File: config.mk
export PLATFORM = asap7
export DESIGN_NAME = ed25519_io_ctrl
export DESIGN_NICKNAME = d
export VERILOG_FILES = /design/src/rtl/ed25519_io_ctrl.sv
export SDC_FILE = /design/constraint.sdc
export NUM_CORES = 2
export LEC_CHECK = 0
export BUFFER_PORTS_ARGS = -buffer_cell BUFx4_ASAP7_75t_R
export CAP_MARGIN = 25
export CORE_AREA = 1.5 1.5 47 47.2
export CORNER = TC
export CTS_BUF_LIST = BUFx4_ASAP7_75t_R BUFx8_ASAP7_75t_R BUFx16f_ASAP7_75t_R
export DETAILED_ROUTE_END_ITERATION = 6
export DIE_AREA = 0 0 48.5 48.7
export PLACE_DENSITY = 0.64
export RECOVER_POWER = 50
export SLEW_MARGIN = 5
export SYNTH_ARGS = -nofsm -noshare
export SYNTH_HDL_FRONTEND = slang
export SYNTH_SLANG_ARGS = --single-unit
File: constraint.sdc
# times in ps, capacitances in fF
create_clock -name i_clk -period 495 [get_ports i_clk]
set_input_delay 74.25 -clock i_clk [delete_from_list [all_inputs] [get_ports i_clk]]
set_output_delay 74.25 -clock i_clk [all_outputs]
set_load 2 [all_outputs]
File: src/rtl/ed25519_io_ctrl.sv
// Stream front end for an Ed25519 scalar-multiply core: gathers scalar/px/py
// from a beat stream, starts the core, then streams the result point back out.
module ed25519_io_ctrl #(
   parameter int DATA_W = 64,
   parameter int PATN_W = 256
) (
   input  logic              i_clk,
   input  logic              i_rst_n,
   input  logic              i_in_valid,
   output logic              o_in_ready,
   input  logic [DATA_W-1:0] i_in_data,
   output logic              o_out_valid,
   input  logic              i_out_ready,
   output logic [DATA_W-1:0] o_out_data,
   output logic              o_start,
   output logic [PATN_W-1:0] o_scalar,
   output logic [PATN_W-1:0] o_px,
   output logic [PATN_W-1:0] o_py,
   input  logic              i_done,
   input  logic [PATN_W-1:0] i_rx,
   input  logic [PATN_W-1:0] i_ry
);

   localparam int NBEAT     = PATN_W / DATA_W;
   localparam int IN_BEATS  = 3 * NBEAT;
   localparam int OUT_BEATS = 2 * NBEAT;
   localparam int IN_W      = 3 * PATN_W;
   localparam int OUT_W     = 2 * PATN_W;
   localparam int CNT_W     = $clog2(IN_BEATS + 1);

   typedef enum logic [1:0] {S_RECV, S_START, S_WAIT, S_SEND} state_t;

   state_t              r_state;
   state_t              w_state_next;
   logic [IN_W-1:0]     r_in_buf;
   logic [OUT_W-1:0]    r_out_buf;
   logic [CNT_W-1:0]    r_in_cnt;
   logic [CNT_W-1:0]    r_out_cnt;
   logic                w_in_fire;
   logic                w_out_fire;
   logic                w_in_last;
   logic                w_out_last;
   logic                w_capture;

   assign w_in_fire  = o_in_ready & i_in_valid;
   assign w_out_fire = o_out_valid & i_out_ready;
   assign w_in_last  = w_in_fire & (r_in_cnt == CNT_W'(IN_BEATS - 1));
   assign w_out_last = w_out_fire & (r_out_cnt == CNT_W'(OUT_BEATS - 1));
   assign w_capture  = (r_state == S_WAIT) & i_done;

   always_ff @(posedge i_clk or negedge i_rst_n) begin
      if (!i_rst_n) begin
         r_state <= S_RECV;
      end else begin
         r_state <= w_state_next;
      end
   end

   always_comb begin
      w_state_next = r_state;
      case (r_state)
         S_RECV:  if (w_in_last)  w_state_next = S_START;
         S_START: w_state_next = S_WAIT;
         S_WAIT:  if (i_done)     w_state_next = S_SEND;
         S_SEND:  if (w_out_last) w_state_next = S_RECV;
         default: w_state_next = S_RECV;
      endcase
   end

   // Ready is gated by reset so nothing upstream sees a handshake mid-reset.
   always_comb begin
      o_in_ready  = (r_state == S_RECV) & i_rst_n;
      o_start     = (r_state == S_START);
      o_out_valid = (r_state == S_SEND);
      o_out_data  = o_out_valid ? r_out_buf[OUT_W-1 -: DATA_W] : '0;
   end

   // Input buffer only moves on accepted beats, which keeps the operand
   // outputs frozen until the next transaction's first beat arrives.
   always_ff @(posedge i_clk or negedge i_rst_n) begin
      if (!i_rst_n) begin
         r_in_buf <= '0;
         r_in_cnt <= '0;
      end else if (w_in_fire) begin
         r_in_buf <= {r_in_buf[IN_W-DATA_W-1:0], i_in_data};
         r_in_cnt <= w_in_last ? '0 : r_in_cnt + 1'b1;
      end
   end

   always_ff @(posedge i_clk or negedge i_rst_n) begin
      if (!i_rst_n) begin
         r_out_buf <= '0;
         r_out_cnt <= '0;
      end else if (w_capture) begin
         r_out_buf <= {i_rx, i_ry};
         r_out_cnt <= '0;
      end else if (w_out_fire) begin
         r_out_buf <= {r_out_buf[OUT_W-DATA_W-1:0], {DATA_W{1'b0}}};
         r_out_cnt <= w_out_last ? '0 : r_out_cnt + 1'b1;
      end
   end

   assign o_scalar = r_in_buf[IN_W-1 -: PATN_W];
   assign o_px     = r_in_buf[OUT_W-1 -: PATN_W];
   assign o_py     = r_in_buf[PATN_W-1:0];

endmodule

# After elaboration in Yosys (flattened, before gate mapping)

Index checks and enable logic that the tools add are counted.

Register bits: 1290
Output and inout bits: 835

$add $sub $neg: 2
Equal/unequal tests: 8
Mux-type cells: 11
Bitwise gates (word level): 6
Reduce and logical (&&, ||, !) cells: 3

Operators with widths:

| cell                                                                  | count |
|---|---|
| 512-bit 2-to-1 mux                                                    | 2 |
| 64-bit 2-to-1 mux                                                     | 1 |
| 4-bit 2-to-1 mux                                                      | 4 |
| 4-bit by 1-bit adder with 4-bit output, second input constant         | 2 |
| 2-bit case mux with 4 select lines                                    | 1 |
| 1-bit AND                                                             | 6 |
| 2-bit 2-to-1 mux                                                      | 3 |
| 2-bit equality test, second input constant                            | 2 |
| 4-bit by 3-bit equality test with 1-bit output, second input constant | 1 |
| 4-bit equality test, second input constant                            | 1 |
| 2-bit != test, second input constant                                  | 2 |
| 3-bit AND reduction                                                   | 1 |
| 2-bit by 1-bit equality test with 1-bit output, second input constant | 1 |
| 2-bit zero test                                                       | 1 |
| 2-bit by 1-bit != test with 1-bit output, second input constant       | 1 |
| 2-bit nonzero test                                                    | 1 |

# Longest topological paths before layout

Depth after elaboration: 6
Mapped depth: 8
Depth with buffers taken out: 4

# Worst setup path after synthesis

Ideal clock, no wire load.

Path type: reg-to-output
Start: register r_state[0]
End: output o_out_data[14]
Arrival: 212.9 ps
Slack: 207.8 ps
Cell stages (with the launch flop): 7
Cell sequence: DFFASRHQNx1 > BUFx6f > OR2x2 > INVx2 > BUFx2 > BUFx2 > AND2x2

Word-level cells in the longest chain between the ends: 2

Ends and longest elaborated chain:

| what                   | line | text |
|---|---|---|
| start, declared        | 33   | `state_t r_state;` |
| start signal, assigned | 55   | `r_state <= w_state_next;` |
| 2-bit equality test    | 74   | `o_out_valid = (r_state == S_SEND);` |
| 64-bit 2-to-1 mux      | 75   | `o_out_data = o_out_valid ? r_out_buf[OUT_W-1 -: DATA_W] : '0;` |
| end, declared          | 14   | `output logic [DATA_W-1:0] o_out_data,` |

No other way between the ends.

==> impl.org <==
** Placement
- DP HPWL :: 20,890 microns
- Weighted congestion at the end of routability-driven global placement :: 0.6267
- Pre-CTS setup slack :: 106.1 ps
- Number of buffer cells added on primary ports :: 1,415

** Clocking
- CTS root buffer :: BUFx16f
- For the worst-skew pair, the clock arrives at the later sink with an insertion delay of 97 ps.
- The number of clock buffers added by TritonCTS is 73.
- CTS Sinks :: 1,290
- No sink is reached through more buffers than the 3 on the longest clock path.
- The H-tree was split into 3 levels.
- Clock slew seen by the registers of the worst setup and hold paths :: 15 ps
- Clock tree from TritonCTS :: done

** Routing
- In the routed layout, each cell is associated on average with a via count of 7.264.
- The detail route stage leaves a number of antenna-violating nets equal to 0.
- After detailed routing, the average wire length per cell comes to 3.078 microns.
- The first TritonRoute pass finished after 5 iterations.
- Total routed wirelength :: 26,610 microns
- Violation count after the first detailed-routing iteration :: 1,784
- In the routed design, unresolved DRC markers number 0.
- Total vias in the final route :: 62,802

** Floorplan
- In this run the horizontal extent of the chip is 48.50 microns.
- The floorplan step defined a die boundary enclosing 2362 sq um.
- Die height :: 48.70 microns
- The core region is 2062 sq um.
- Standard-cell row count :: 168
- The initial utilization of the core area, before any placement, comes to 0.3944.
- In this run the count of I/O pins placed on the die edge is 1,416.

** Power
- Combinational share of power :: 0.418
- The internal portion of the total power is 9318 uW.
- Clock network fraction of design power :: 0.165
- The worst-case IR drop observed on VDD is 4.249 mV.
- Of the total power, the share spent switching nets is 0.3343.
- Of the total power, registers draw 0.416.
- Summed over all nets, the switching power comes to 4680 uW.
- Power per Cell Area :: 12,930 nW/um^2
- Summed over all cells, the static leakage comes to 0.8129 uW.
- The design draws 14,000 uW.

** Critical path
- Startpoint class of the critical path :: input port
- The endpoint identified for the worst register-to-register timing path is r_in_buf[25].
- Worst Path Max Fanout :: 95
- The most critical setup path has its startpoint at i_rst_n.
- At the worst endpoint, the required time is 613 ps.
- For the worst flop-to-flop path, the logic depth is 6.
- Data arrival time of the critical path :: 592 ps
- STA classifies the critical path endpoint as an async pin.
- In this run the critical register-to-register path is launched from r_state[0].
- Register-to-register setup slack :: 57 ps
- Type of the worst setup path :: input port to async pin

** STA
- Final hold slack :: 19.19 ps
- Setup Total Neg Slack :: 0 ps
- Setup Skew :: 12.61 ps
- The number of hold-slack violations in the final timing report came to 0.
- Setup violations remaining at the end of the flow were counted as 0.
- Across all setup checks in the final design, the least slack found is 21.54 ps.
- Final clock period utilization by the worst path :: 0.9565
- Setup repair after global routing missed its margin :: false
- Slew headroom :: -0.7024
- Static timing analysis puts the maximum clock frequency at 2112 MHz.
- The worst path in the final design needs a cycle of 473.5 ps, including I/O delays and setup.
- For the pin with the worst max-slew slack, the measured transition is 544.8 ps.
- The max-slew violation total from the final report is 868.

** Layout
- In the final layout, the share of cells above drive strength 1 is 0.4250.
- Ant. Diodes :: 0
- In the final layout, the multi-input gates occupy 240.9 sq um.
- Layout-stage area growth over the synthesis result :: 33.08%
- After the last flow step, the layout net total stands at 8,750.
- Area taken by flip-flops and latches :: 489.0 sq um
- Counting the fill cells in the layout gives 10,369.
- Measured on the finished design, the core utilization comes to 0.5249.

** Global route
- Maximum number of pins on one net before global-route repair :: 165
- Wire length of the first global-routing pass :: 36,940 microns
- Overflow left after global routing :: 0
- In the global route stage, overall resource usage came out at 0.1301.
- The number of global-route vias before repair is 54,318.

** Hold path
- The path with the worst hold slack has its endpoint at r_out_buf[498].
- The tightest min-delay check is of the input port to register type.
- Along the worst hold path, the cell count comes to 2.
- In this run the most critical hold path is launched from i_rx[242].

** Synthesis
- Synthesis instantiated 27 different standard cells from the library.
- Instance count of the mapped netlist :: 5,076
- Number of warning messages in the yosys log :: 1
- Sequential cell area fraction in the yosys report :: 0.6011
- By area, the combinational part of the netlist is dominated by compound AO/OA/AOI/OAI gates.
- Xor/xnor share of the synthesized area :: 0.0001972
- Syn Std Cell Area :: 813.5 sq um
- Of the total synthesized cell area, the portion taken by full adders, half adders and majority gates is 0.
- Of the total synthesized cell area, the portion taken by AND, OR, NAND and NOR gates is 0.09255.
- Area fraction in compound gates after synthesis :: 0.2033
- Average size of a mapped cell :: 0.1603 sq um
- Seq cells post-synth :: 1,290

** Flow run
- The tool flagged a number of max-cap violations equal to 1.

** Outcome
- The checks that failed: max-capacitance violations, max-slew violations.
- Outcome :: finished with violations
kinds of logic (layout without fill, tap and decap cells):
family          after synthesis  count (layout)
buf+inv                    1633            3493
compound gates             1292            1292
flops                      1290            1290
simple gates                859             859
other cells                   1            1290
xor+xnor                      1               1
per-layer routing:
metal / wire length (microns) / up-vias / part of all wire / track usage
M5: 1937 / 6 / 0.073 / 0.05561
M1: - / 21269 / - / -
M4: 4402 / 1082 / 0.17 / 0.07569
M2: 8787 / 34999 / 0.33 / 0.2857
M3: 11470 / 5438 / 0.43 / 0.2329
M7: 4 / - / 0.00015 / 0
M6: 11 / 8 / 0.00041 / 0.0005169
power by group through the flow:
stage	registers, uW	logic [uW]	clock network, uW
6_report	5830	5860	2310
5_1_grt	5900	6100	2410
4_1_cts	5830	5860	2320
3_5_place_dp	5900	5760	0
3_3_place_gp	5880	5730	0
2_1_floorplan	5760	3400	0
per-stage QoR:
stage / cell area [sq um] / instances
floorplan: 869.9 / 6365
global placement: 1013 / 7962
detailed placement: 1013 / 7962
CTS: 1083 / 8643
global route: 1083 / 8646
finish: 1083 / 8646
cells in the mapped netlist (all sizes together):
library cell	number	area [sq um]
AND2	130	11.37
AND3	8	0.6998
AND4	1	0.1021
AND5	1	0.1166
AO21	70	6.124
AO22	64	8.398
AO32	1	0.1166
AOI21	1	0.1166
BUF	342	27.06
DFFASRHQN	1290	489.0
INV	1291	56.50
NAND2	709	62.08
NOR2	1	0.08748
OA21	707	72.16
OA211	1	0.1166
OA222	448	78.38
OR2	3	0.2624
OR3	4	0.3499
OR4	1	0.1021
OR5	1	0.1166
TIEHI	1	0.04374
XNOR2	1	0.1604
cells in the final DEF (no fill, tap or decap), types with 6 or more instances in the layout:
master          n
BUFx4        1422
DFFASRHQNx1  1290
TIEHIx1      1290
INVx1        1289
NAND2x1       708
OA21x2        707
BUFx2         578
OA222x2       448
AND2x2        130
BUFx16f        76
AO21x1         69
AO22x1         64
BUFx3          41
BUFx6f         26
INVx2          14
INVx3           9
BUFx8           9
AND3x1          8
INVx4           8
BUFx10          6
flip-flops by register name, summed over array words and instances, names as in the netlist:
| signal | cells |
|---|---|
| r_state | 2 |
| r_out_cnt | 4 |
| r_out_buf | 512 |
| r_in_cnt | 4 |
| r_in_buf | 768 |
layout make-up:
type                    instances  area share
clock buffers                  93     0.02473
clock inverters                38    0.003071
inverters                    1291     0.05219
multi-input cells            2152      0.2225
flip-flops and latches       1290      0.4517
well taps                     421     0.01134
tie cells                    1290     0.05212
repair buffers               2071      0.1823
worst max-delay path, cell delays in order:
cell	delay, ps
BUFx2	15
BUFx2	34
BUFx2	114
BUFx2	94
BUFx2	184
worst max path at each step:
stage	slack [ps]	depth (start not counted)	to
after floorplan	208	6	o_out_data[14]
after global placement	114	5	o_out_data[38]
after detailed placement	106	5	o_out_data[38]
after CTS	11	6	o_out_data[38]
after global routing	6	5	r_in_buf[687]
final	22	5	r_in_buf[687]
what timing repair did:
action                                 4_1_cts  5_1_grt
endpoints found under the hold margin      565        0
setup buffers                                1        0
setup endpoints to repair                   26        0
hold buffers                               549        0
resized for setup                            2        0
No activity file was read; power rests on OpenSTA's default activity.
